$ cat src/rtl/dm_arbiter.sv
// dm_arbiter: two-master DM arbiter (round-robin + bounded lock) feeding a 3-stage access pipeline.
// Define DM_ARB_ALIGN_CHECK_EN to enable the misaligned-access check (err flag, store suppression).
module dm_arbiter #(
   parameter int BURST_MAX = 4
) (
   input  logic        clk,
   input  logic        reset,
   input  logic        m0_req,
   input  logic        m1_req,
   input  logic        m0_we,
   input  logic        m1_we,
   input  logic        m0_lock,
   input  logic        m1_lock,
   input  logic [31:0] m0_addr,
   input  logic [31:0] m1_addr,
   input  logic [31:0] m0_wdata,
   input  logic [31:0] m1_wdata,
   input  logic [1:0]  m0_sel,
   input  logic [1:0]  m1_sel,
   output logic        m0_gnt,
   output logic        m1_gnt,
   output logic        m0_rvalid,
   output logic        m1_rvalid,
   output logic [31:0] m0_rdata,
   output logic [31:0] m1_rdata,
   output logic        m0_err,
   output logic        m1_err,
   output logic [31:0] dm_addr,
   output logic [31:0] dm_di,
   output logic [1:0]  dm_sel,
   output logic        dm_en,
   input  logic [31:0] dm_do
);

`ifdef DM_ARB_ALIGN_CHECK_EN
   localparam logic ALIGN_EN = 1'b1;
`else
   localparam logic ALIGN_EN = 1'b0;
`endif
   localparam logic [3:0] BMAX = 4'(BURST_MAX);

   logic [1:0]  req, lck;
   logic        hold, at_max, win_vld, win;
   logic        ptr_q, ptr_d, own_q, own_d;
   logic [3:0]  burst_q, burst_d;

   logic        cmd_vld_q, cmd_id_q, cmd_we_q, cmd_mis_q;
   logic        cmd_id_d, cmd_we_d, cmd_mis_d;
   logic [31:0] cmd_addr_q, cmd_wdata_q, cmd_addr_d, cmd_wdata_d;
   logic [1:0]  cmd_sel_q, cmd_sel_d;

   logic        rsp_vld_q, rsp_id_q, rsp_err_q;
   logic        rsp_vld_d, rsp_id_d, rsp_err_d;
   logic [31:0] rsp_data_q, rsp_data_d;

   function automatic logic misaligned(input logic [31:0] addr, input logic [1:0] sel);
      return ALIGN_EN && (((sel == 2'b00) && (addr[1:0] != 2'b00)) ||
                          ((sel == 2'b01) && addr[0]) || (sel == 2'b11));
   endfunction

   // Stage A: arbitration
   assign req     = {m1_req, m0_req};
   assign lck     = {m1_lock, m0_lock};
   assign win_vld = |req;
   assign at_max  = (burst_q >= BMAX);
   assign hold    = (burst_q != 4'd0) && req[own_q] && lck[own_q];

   always_comb begin
      win = ptr_q;
      if (req == 2'b01)      win = 1'b0;
      else if (req == 2'b10) win = 1'b1;
      else if (hold)         win = at_max ? ~own_q : own_q;
   end

   always_comb begin
      ptr_d   = ptr_q;
      own_d   = own_q;
      burst_d = burst_q;
      if (!win_vld) begin
         burst_d = 4'd0;
      end else if (lck[win]) begin
         own_d = win;
         if ((burst_q != 4'd0) && (own_q == win))
            burst_d = at_max ? burst_q : burst_q + 4'd1;
         else
            burst_d = 4'd1;
         // an exhausted burst handed to the other master also rotates the pointer
         if (at_max && (win != own_q))
            ptr_d = ~win;
      end else begin
         burst_d = 4'd0;
         ptr_d   = ~win;
      end
   end

   always_comb begin
      cmd_id_d    = win;
      cmd_we_d    = win ? m1_we    : m0_we;
      cmd_addr_d  = win ? m1_addr  : m0_addr;
      cmd_wdata_d = win ? m1_wdata : m0_wdata;
      cmd_sel_d   = win ? m1_sel   : m0_sel;
      cmd_mis_d   = misaligned(cmd_addr_d, cmd_sel_d);
   end

   assign m0_gnt = reset & win_vld & ~win;
   assign m1_gnt = reset & win_vld & win;

   // Stage B: DM access from the command register
   assign dm_addr = cmd_addr_q;
   assign dm_di   = cmd_wdata_q;
   assign dm_sel  = cmd_sel_q;
   assign dm_en   = cmd_vld_q & cmd_we_q & ~cmd_mis_q;

   always_comb begin
      rsp_vld_d  = cmd_vld_q;
      rsp_id_d   = cmd_id_q;
      rsp_err_d  = cmd_vld_q & cmd_mis_q;
      rsp_data_d = (cmd_vld_q & ~cmd_we_q & ~cmd_mis_q) ? dm_do : 32'd0;
   end

   always_ff @(posedge clk or negedge reset) begin
      if (!reset) begin
         ptr_q       <= 1'b0;
         own_q       <= 1'b0;
         burst_q     <= 4'd0;
         cmd_vld_q   <= 1'b0;
         cmd_id_q    <= 1'b0;
         cmd_we_q    <= 1'b0;
         cmd_mis_q   <= 1'b0;
         cmd_addr_q  <= 32'd0;
         cmd_wdata_q <= 32'd0;
         cmd_sel_q   <= 2'd0;
         rsp_vld_q   <= 1'b0;
         rsp_id_q    <= 1'b0;
         rsp_err_q   <= 1'b0;
         rsp_data_q  <= 32'd0;
      end else begin
         ptr_q     <= ptr_d;
         own_q     <= own_d;
         burst_q   <= burst_d;
         cmd_vld_q <= win_vld;
         // command fields hold their last value while idle
         if (win_vld) begin
            cmd_id_q    <= cmd_id_d;
            cmd_we_q    <= cmd_we_d;
            cmd_mis_q   <= cmd_mis_d;
            cmd_addr_q  <= cmd_addr_d;
            cmd_wdata_q <= cmd_wdata_d;
            cmd_sel_q   <= cmd_sel_d;
         end
         rsp_vld_q  <= rsp_vld_d;
         rsp_id_q   <= rsp_id_d;
         rsp_err_q  <= rsp_err_d;
         rsp_data_q <= rsp_data_d;
      end
   end

   // Stage C: response to the owning master
   assign m0_rvalid = rsp_vld_q & ~rsp_id_q;
   assign m1_rvalid = rsp_vld_q & rsp_id_q;
   assign m0_rdata  = m0_rvalid ? rsp_data_q : 32'd0;
   assign m1_rdata  = m1_rvalid ? rsp_data_q : 32'd0;
   assign m0_err    = m0_rvalid & rsp_err_q;
   assign m1_err    = m1_rvalid & rsp_err_q;

endmodule

$ cat config.mk
export PLATFORM = ihp-sg13g2
export DESIGN_NAME = dm_arbiter
export DESIGN_NICKNAME = d
export VERILOG_FILES = /design/src/rtl/dm_arbiter.sv
export SDC_FILE = /design/constraint.sdc
export NUM_CORES = 1
export LEC_CHECK = 0
export BUFFER_PORTS_ARGS = -buffer_cell sg13g2_buf_4
export CAP_MARGIN = 40
export CORE_MARGIN = 25
export CORE_UTILIZATION = 50
export CTS_CLUSTER_SIZE = 5
export DETAILED_ROUTE_END_ITERATION = 16
export PLACE_DENSITY = 0.84
export SYNTH_ARGS = -nofsm -noshare
export SYNTH_HDL_FRONTEND = slang
export SYNTH_SLANG_ARGS = --single-unit
$ cat constraint.sdc
create_clock -name clk -period 3 [get_ports clk]
set_input_delay 0.3 -clock clk [delete_from_list [all_inputs] [get_ports clk]]
set_output_delay 0.3 -clock clk [all_outputs]
set_load 0.01 [all_outputs]
### After elaboration in Yosys (flattened, before gate mapping)

Cells that the tools add are included.

| storage, ports and cells | value |
|---|---|
| flip-flop bits (word level) | 109 |
| input bits | 172 |
| output and inout bits | 137 |
| word-level logic and storage cells | 64 |

| cells by class | value |
|---|---|
| add/sub/neg operators | 1 |
| $lt $le $gt $ge | 3 |
| equality and inequality tests | 6 |
| mux-type cells | 23 |
| bitwise operators | 11 |
| reduce and logical (&&, ||, !) cells | 8 |

Operator list:

| kind | number |
|---|---|
| two-way mux 32 bit | 5 |
| two-way mux 4 bit | 4 |
| two-way mux 1 bit | 13 |
| AND 1 bit | 7 |
| adder 4 x 1 -> 4 bit, second input constant | 1 |
| greater-or-equal comparator 4 x 3 -> 1 bit, second input constant | 1 |
| logical AND 1 bit | 4 |
| less-than comparator 1 x 2 -> 1 bit, second input constant | 2 |
| inequality test 4 bit, second input constant | 1 |
| inverter 1 bit | 4 |
| AND reduction 2 bit | 2 |
| nonzero test 4 bit | 1 |
| == test 2 x 1 -> 1 bit, second input constant | 1 |
| == test 2 bit, second input constant | 1 |
| two-way mux 2 bit | 1 |
| inequality test 2 x 1 -> 1 bit, second input constant | 1 |
| OR reduction 2 bit | 1 |
| == test 1 bit | 1 |
| inequality test 1 bit | 1 |

### Logic depth before layout (Yosys ltp)

Gate-level depths: netlist (run 1).

| logic depth | value |
|---|---|
| depth after elaboration | 12 |
| depth in mapped cells | 9 |
| mapped depth without buffers | 5 |

### Worst setup path after synthesis (run 1)

Ideal clock, no wire load.

| timing | value |
|---|---|
| kind | input to output |
| from | input m1_lock |
| to | output m0_gnt |
| arrival time | 1.040 ns |
| required time | 2.700 ns |
| slack | 1.660 ns |
| stages on the path | 9 |
| path buffers | 4 |
| path through | buf_8 > mux2_1 > a21oi_2 > nor3_2 > buf_8 > buf_16 > buf_16 > nor2_2 > and2_1 |

| between the ends | value |
|---|---|
| cells in the longest elaborated chain, start to end | 8 |

Ends and longest elaborated chain:

| what | line | text |
|---|---|---|
| start, declared | 13 | `input logic m1_lock,` |
| two-way mux 1 bit (implied by the code) (2 in series) | 66 | `assign hold = (burst_q != 4'd0) && req[own_q] && lck[own_q];` |
| logical AND 1 bit | 66 |  |
| two-way mux 1 bit | 72 | `else if (hold) win = at_max ? ~own_q : own_q;` |
| two-way mux 1 bit | 71 | `else if (req == 2'b10) win = 1'b1;` |
| two-way mux 1 bit | 70 | `if (req == 2'b01) win = 1'b0;` |
| inverter 1 bit | 105 | `assign m0_gnt = reset & win_vld & ~win;` |
| AND 1 bit | 105 |  |
| end, declared | 20 | `output logic m0_gnt,` |

No other way between the ends. The select of a mux whose other input is x is not followed.

### Worst setup path after layout (run 1)

| timing | value |
|---|---|
| from | register own_q |
| to | output m0_gnt |

| between the ends | value |
|---|---|
| cells in the longest elaborated chain, start to end | 9 |
| elaborated cells on any way between the ends | 13 |
| classes of those cells | 8 x mux; 3 x bitwise; 2 x reduce/logical |

Ends and longest elaborated chain:

| what | line | text |
|---|---|---|
| start, declared | 44 | `logic ptr_q, ptr_d, own_q, own_d;` |
| start signal, assigned | 139 | `own_q <= own_d;` |
| two-way mux 1 bit (implied by the code) (2 in series) | 66 |  |
| logical AND 1 bit (2 in series) | 66 |  |
| two-way mux 1 bit (*) | 72 |  |
| two-way mux 1 bit (*) | 71 |  |
| two-way mux 1 bit (*) | 70 |  |
| inverter 1 bit (*) | 105 |  |
| AND 1 bit (*) | 105 |  |

Every way passes the cells marked *; elsewhere a longest branch is shown, timed or not. The select of a mux whose other input is x is not followed.

==> flow_summary.rst, run 1 <==
.. list-table::
   :header-rows: 1

   * - Metric
     - Value
   * - Outcome
     - finished with violations
   * - Violated checks
     - fanout limit
   * - Iteration count of the initial detailed-routing pass
     - 4
   * - Power density over the cells
     - ~280 nW/µm²
   * - Layout overhead on the synthesized area
     - 46.9%
   * - Post-CTS repair timing setup buffer count
     - 0
   * - Largest net degree at the start of global routing
     - 17
   * - Portion of the post-synthesis area used by sequential elements
     - 0.487
   * - Number of buffers added on ports
     - 306
   * - Highest attainable clock frequency
     - 0.486 GHz
   * - Complex-gate fraction of the synthesized area
     - 0.0126
   * - Time the final worst path needs with I/O delays and setup
     - between 2000 and 2500 ps
   * - CTS tree
     - built
   * - Total instance count after detailed placement
     - 834
   * - Post-Syn Area per Cell
     - 21.7 µm²
   * - Post-route Metal2 wirelength
     - approximately 16,000 µm
   * - Post_cts resized
     - 0
   * - Placement Rows
     - 38
   * - Portion of netlist area occupied by mux cells
     - 0.336
   * - Total half-perimeter wirelength after legalization and detailed placement
     - 26,400 µm
   * - Die Span Y
     - roughly 200 µm
   * - Type of element launching the critical path
     - flip-flop
   * - Clock slew seen by the registers of the worst setup and hold paths
     - 30 ps
   * - Buffer levels on the longest clock path
     - 2
   * - Post-route clock skew
     - 3.97 ps
   * - Total die area
     - 39,200 µm²
   * - Remaining global-route overflow
     - 0
   * - I/O pin count
     - 309
   * - Post-DR wirelength/cell
     - roughly 36 µm
   * - Worst min path class
     - primary input to flip-flop
   * - Critical path start-end classification
     - flip-flop to output port
   * - Post-synthesis simple-gate area fraction
     - 0.110
   * - Share of layout cells above drive strength 1
     - 0.386
   * - Post-synthesis share of cell area spent on xor and xnor gates
     - 0.00265
   * - Unrepaired setup endpoints after global routing
     - no
   * - Tot GR Track Use
     - 0.104
   * - Wire length of the first global-routing pass
     - around 45,000 µm
   * - Number of vias per cell after detailed routing
     - around 5.7
   * - Flip-flop and latch count after synthesis
     - 109
   * - Crit path capture type
     - output port
   * - Diodes inserted
     - 0
   * - Setup TNS after final layout
     - 0 ps
   * - Starting DRC count in detailed routing
     - 380
   * - Max_cap viols
     - 0
   * - Largest stage delay, worst path
     - 320 ps
   * - Series of cell instances along the critical path
     - buf_1 > mux2_1 > a21oi_2 > nor3_2 > buf_1 > nor2_2 > and2_1 > buf_4
   * - Static power due to leakage
     - 496 nW
   * - Worst-path fanout max
     - 8
   * - Worst skew pair latency
     - roughly 300 ps
   * - Non-filler cells in the finished layout
     - between 800 and 900
   * - Worst slew margin
     - 0.855
   * - WL Metal4
     - 293 µm
   * - Area used by multi-input combinational logic
     - 5060 µm²
   * - Routed wire length
     - 30,900 µm
   * - CTS Hold Bufs
     - 0
   * - Clock sink total
     - 109
   * - Core area
     - 21,200 µm²
   * - Dominant combinational cell family by area after synthesis
     - multiplexers
   * - Final Hold Slack
     - approximately 150 ps
   * - Final hold violation count
     - 0
   * - Starting utilization of the core area
     - 0.518
   * - Total standard cell area after synthesis
     - approximately 11,000 µm²
   * - Metal3 wire length
     - around 15,000 µm
   * - Placed cell area
     - 15,300 µm²
   * - Max-fanout violation count
     - 1
   * - Final Net Count
     - 1,025
   * - Reg-to-reg startpoint
     - own_q$_DFFE_PN0P_
   * - Fillers
     - 801
   * - Min-Delay Startpoint
     - dm_do[22]
   * - Number of warning messages in the yosys log
     - 1
   * - Mapped Cells
     - 506
   * - Critical Path AT
     - 1760 ps
   * - RePlAce Congestion
     - 0.649
   * - Worst ir drop on vdd
     - 2320 µV
   * - Start point of the critical path
     - own_q$_DFFE_PN0P_
   * - Floorplan die width
     - a little under 200 µm
   * - Transition time at the pin with the least slew margin
     - 364 ps
   * - Antenna violations before repair
     - 0
   * - Final non-filler cell area
     - 16,100 µm²
   * - Distinct cell type count after synthesis
     - 31
   * - Number of buffers inserted during clock tree synthesis
     - 17
   * - Final cycle utilization of the critical path
     - 0.686
   * - Critical-path cell with the highest stage delay
     - nor3_2
   * - Final antenna-violating net count
     - 0
   * - Data required, critical path
     - 2700 ps
   * - Sequential cell area
     - 5340 µm²
   * - Clock root cell
     - buf_8
   * - Well Taps
     - 0
   * - Clock H-tree levels
     - 4
   * - Final setup violation count
     - 0
   * - Vias in the first global route
     - 5,450
   * - Via count
     - slightly below 5,000
   * - Cell type with the highest occurrence count on the critical path
     - buf_1
   * - Total DRC errors in the routed layout
     - 0
   * - Number of max-slew violations in the final report
     - 0
[cell families after synthesis]
| kind of cell | Yosys count |
|---|---|
| AO/OA/AOI/OAI | 13 |
| XOR/XNOR | 2 |
| buffers and inverters | 46 |
| flip-flops | 109 |
| multiplexers | 203 |
| other | 1 |
| AND/OR/NAND/NOR | 132 |
[cell type report]
| class | count | area share |
|---|---|---|
| Sequential cell | 109 | 0.332 |
| Multi-Input combinational cell | 350 | 0.314 |
| Timing Repair Buffer | 369 | 0.304 |
| Clock buffer | 17 | 0.0465 |
| Inverter | 4 | 0.00135 |
| Clock inverter | 3 | 0.00101 |
| Tie cell | 2 | 0.000902 |
[where the power goes]
part,total [W],internal [W],switching (W)
sequential,0.00230,0.00221,0.0000884
combinational,0.00105,0.000654,0.000397
clock,0.00121,0.000801,0.000405
total,0.00456,0.00367,0.000890
[layer usage]
metal / vias to the layer above / share of wire / GRT usage
Metal3: 54 / 0.48 / 0.176
Metal1: 2519 / - / -
Metal5: - / 0 / 0
Metal4: 0 / 0.0095 / 0
Metal2: 2311 / 0.51 / 0.248
[synth_stat cells, drive strengths merged]
cell type | n | area, µm²
xor2 | 1 | 14.5
a221oi | 2 | 29.0
nor2 | 5 | 43.5
or3 | 1 | 12.7
nor4 | 1 | 10.9
mux2 | 203 | 3680
o21ai | 5 | 45.4
a21o | 1 | 12.7
or2 | 2 | 18.1
and2 | 102 | 925
buf | 42 | 530
nand2 | 8 | 61.7
nor2b | 4 | 39.9
or4 | 1 | 14.5
inv | 4 | 21.8
tielo | 1 | 7.26
nor3 | 4 | 43.5
nand3 | 3 | 27.2
and3 | 1 | 12.7
xnor2 | 1 | 14.5
a21oi | 5 | 50.8
dfrbpq | 109 | 5340
[state kept, by name, indices dropped and copies added, names as in the netlist, 2 cells and up]
name,cells
dm_addr,32
rsp_data_q,32
burst_q,4
dm_di,32
dm_sel,2
[cell usage in the layout, fill, tap and decap left out, types with 2 or more instances in the layout]
master,instances
o21ai_1,5
buf_1,63
mux2_1,203
buf_16,16
nor3_1,3
buf_4,306
nor2b_1,3
or2_1,2
dfrbpq_1,109
a221oi_1,2
inv_1,7
nor2_1,3
nand2_1,7
nand3_1,3
tielo,2
and2_1,102
a21oi_1,4
nor2_2,2
[stage by stage]
| step | util | total power (W) | setup slack, ps |
|---|---|---|---|
| after floorplan | - | 0.00290 | 1660 |
| after global placement | 0.724 | 0.00334 | 1140 |
| after detailed placement | 0.724 | 0.00337 | 1060 |
| after CTS | 0.761 | 0.00458 | 911 |
| after global routing | 0.761 | 0.00472 | 811 |
| final | 0.761 | 0.00456 | 943 |
[worst max-delay path, delay by kind of cell (launching register included)]
| kind | cells | cell delay (ps) |
|---|---|---|
| compound gates | 1 | 70 |
| mux | 1 | 140 |
| buf+inv | 3 | 520 |
| simple gates | 3 | 490 |
| flops | 1 | 240 |
[worst paths after layout]
kind	to	slack, ps	depth (start not counted)
worst min register to register	rsp_id_q$_DFF_PN0_	210	0
worst max register to register	dm_di[0]$_DFFE_PN0P_	1050	8
max in group asynchronous	rsp_data_q[8]$_DFF_PN0_	1850	5
worst max-delay path	m0_gnt	940	8
worst min-delay path	rsp_data_q[22]$_DFF_PN0_	150	2
min in group asynchronous	own_q$_DFFE_PN0P_	200	1
(Power assumes the default switching activity.)
==> inputs of run 2 (changes only) <==
- CORE_UTILIZATION: 50 -> 44
- PLACE_DENSITY: 0.84 -> 0.78
- clock period: 3 -> 1.8 ns (I/O delays scaled with it)
==> run 2 against run 1 <==
The run still ends with fanout limit unresolved. Worst setup slack worse by 780 ps. Via count decreased by 0.51%. Combinational power rose by 70%. Clock power increased by 67%. Worst hold slack lost 120 ps. First-iteration DRC count decreased by 46%. Design area grew 1.2%. Die area grew 10%. Register-to-register slack worse by 830 ps. Global-route usage down 1.1 points. Non-clock buffer count increased by 11. Clock skew is 5.1 ps higher. Critical path type unchanged. Largest cell class unchanged.
==> flow_summary.rst, run 2 (synthesis gave the netlist of run 1 again) <==
.. list-table::
   :header-rows: 1

   * - Metric
     - Value
   * - Worst ir drop on vdd
     - 7670 µV (+230%)
   * - Worst path setup slack after routing
     - 168 ps (-775 ps)
   * - Starting DRC count in detailed routing
     - 205 (-46%)
   * - Routed wire length
     - 30,700 µm (-0.44%)
   * - Setup TNS after final layout
     - 0 ps (unchanged)
   * - Starting utilization of the core area
     - 0.451 (-0.0672)
   * - Type of element launching the critical path
     - flip-flop
   * - Sequential cell area
     - 5340 µm² (unchanged)
   * - Fillers
     - 1,067 (+33%)
   * - Tot GR Track Use
     - 0.0934 (-0.0108)
   * - Diodes inserted
     - 0 (unchanged)
   * - Buffer levels on the longest clock path
     - 2 (unchanged)
   * - Data required, critical path
     - 1620 ps (-1080 ps)
   * - Violated checks
     - fanout limit
   * - Total die area
     - 43,200 µm² (+10%)
   * - Minimum setup slack after placement
     - 224 ps (-838 ps)
   * - I/O pin count
     - 309 (unchanged)
   * - Total instance count after detailed placement
     - 834 (unchanged)
   * - Remaining global-route overflow
     - 0 (unchanged)
   * - Iteration count of the initial detailed-routing pass
     - 4 (unchanged)
   * - Area used by multi-input combinational logic
     - 5060 µm² (unchanged)
   * - Antenna violations before repair
     - 0 (unchanged)
   * - Worst-path fanout max
     - 8 (unchanged)
   * - Clock H-tree levels
     - 4 (unchanged)
   * - Placed cell area
     - 15,400 µm² (+0.12%)
   * - Post-route clock skew
     - 9.05 ps (+5.08 ps)
   * - Final setup violation count
     - 0 (unchanged)
   * - Layout overhead on the synthesized area
     - 48.6%
   * - Leading cell type in the layout, fill and taps excluded
     - buf_4
   * - Final antenna-violating net count
     - 0 (unchanged)
   * - CTS tree
     - built
   * - Static power due to leakage
     - 676 nW (+36%)
   * - Max-fanout violation count
     - 1 (unchanged)
   * - Clock sink total
     - 109 (unchanged)
   * - Worst min path class
     - primary input to flip-flop
   * - Post-DR wirelength/cell
     - 35.5 µm (-1.7%)
   * - Vias in the first global route
     - 5,436 (-0.26%)
   * - Highest-count cells in the layout ignoring fill and taps
     - buf_4, mux2_1, dfrbpq_1
   * - Number of buffers inserted during clock tree synthesis
     - 17 (unchanged)
   * - Well Taps
     - 0 (unchanged)
   * - Final cycle utilization of the critical path
     - 0.907
   * - Number of vias per cell after detailed routing
     - 5.62 (-1.8%)
   * - Placement Rows
     - 41 (+7.9%)
   * - Floorplan die width
     - 208 µm (+4.9%)
   * - Total DRC errors in the routed layout
     - 0 (unchanged)
   * - Clock root cell
     - buf_8
   * - Final hold violation count
     - 0 (unchanged)
   * - Via count
     - 4,859 (-0.51%)
   * - Outcome
     - finished with violations
   * - Number of max-slew violations in the final report
     - 0 (unchanged)
   * - Share of layout cells above drive strength 1
     - 0.393 (+0.00665)
   * - Power density over the cells
     - 468 nW/µm² (+65%)
   * - Highest attainable clock frequency
     - 0.613 GHz
   * - Number of buffers added on ports
     - 306 (unchanged)
   * - Total half-perimeter wirelength after legalization and detailed placement
     - 26,200 µm (-0.77%)
   * - Die Span Y
     - 208 µm (+4.9%)
   * - Time the final worst path needs with I/O delays and setup
     - 1630 ps
   * - Final non-filler cell area
     - 16,300 µm² (+1.2%)
   * - Non-filler cells in the finished layout
     - 865 (+1.3%)
   * - Unrepaired setup endpoints after global routing
     - no
   * - Worst skew pair latency
     - 300 ps (about the same)
   * - Wire length of the first global-routing pass
     - 44,100 µm (-1.3%)
   * - RePlAce Congestion
     - 0.656 (+1.1%)
   * - Final Net Count
     - 1,036 (+1.1%)
   * - Crit path capture type
     - output port
   * - Max_cap viols
     - 0 (unchanged)
   * - Critical Path AT
     - 1450 ps (-310 ps)
   * - Largest net degree at the start of global routing
     - 17 (unchanged)
   * - Transition time at the pin with the least slew margin
     - 263 ps (-101 ps)
   * - Clock slew seen by the registers of the worst setup and hold paths
     - 30 ps (about the same)
   * - Critical path start-end classification
     - flip-flop to output port
   * - Worst slew margin
     - 0.895 (+0.0404)
   * - Core area
     - 24,300 µm² (+15%)
   * - Post_cts resized
     - 0 (unchanged)
run 2: cell types whose count changed in the layout (fill, tap and decap cells not counted):
cell	before	now
buf_1	63	54
dlygate4sd3_1	0	10
buf_2	0	10
run 2: report_power, final:
part	switching (W)	internal [W]	total (W)
logic	0.000667	0.00111	0.00178
registers	0.000147	0.00369	0.00383
clock network	0.000686	0.00134	0.00202
run 2: repair_timing:
item / CTS / global route
endpoints found under the setup margin: 0 / 1
hold buffers: 0 / 10
endpoints found under the hold margin: 0 / 10
setup buffers: 0 / 1
run 2: cell type report:
| type | instances | share of cell area |
|---|---|---|
| tie cells | 2 | 0.000891 |
| clock inverters | 3 | 0.00100 |
| clock buffers | 17 | 0.0460 |
| inverters | 4 | 0.00134 |
| repair buffers | 380 | 0.312 |
| flip-flops and latches | 109 | 0.328 |
| multi-input cells | 350 | 0.311 |
run 2: critical path, cell delays in order, from the launching register on:
cell      delay, ps
dfrbpq_1        250
buf_1           140
nand2_2          50
o21ai_1         150
nor3_2           90
buf_2           160
nor2_2           90
and2_1          110
buf_4           100
run 2: per-layer routing:
metal / vias to the layer above / GRT usage / routed length (µm)
Metal5: - / 0 / 0
Metal4: 0 / 0.00155 / 234
Metal3: 43 / 0.157 / 14700
Metal2: 2270 / 0.222 / 15800
Metal1: 2546 / - / -
run 2: worst paths after layout:
| kind | from | to | slack (ps) | depth (start not counted) |
|---|---|---|---|---|
| max reg2reg | own_q$_DFFE_PN0P_ | dm_di[20]$_DFFE_PN0P_ | 220 | 7 |
| max in group asynchronous | reset | dm_di[11]$_DFFE_PN0P_ | 1110 | 4 |
| min in group asynchronous | reset | dm_di[29]$_DFFE_PN0P_ | 90 | 1 |
| max | own_q$_DFFE_PN0P_ | m0_gnt | 170 | 8 |
| min reg2reg | cmd_id_q$_DFFE_PN0P_ | rsp_id_q$_DFF_PN0_ | 210 | 0 |
| min | dm_do[29] | rsp_data_q[29]$_DFF_PN0_ | 30 | 2 |
run 2: through the flow:
stage          total power, W   util  hold slack (ps)
2_1_floorplan         0.00483      -              194
3_3_place_gp          0.00557  0.631              202
3_5_place_dp          0.00563  0.631              206
4_1_cts               0.00767  0.663             8.27
5_1_grt               0.00791  0.670            0.212
6_report              0.00763  0.670             29.4
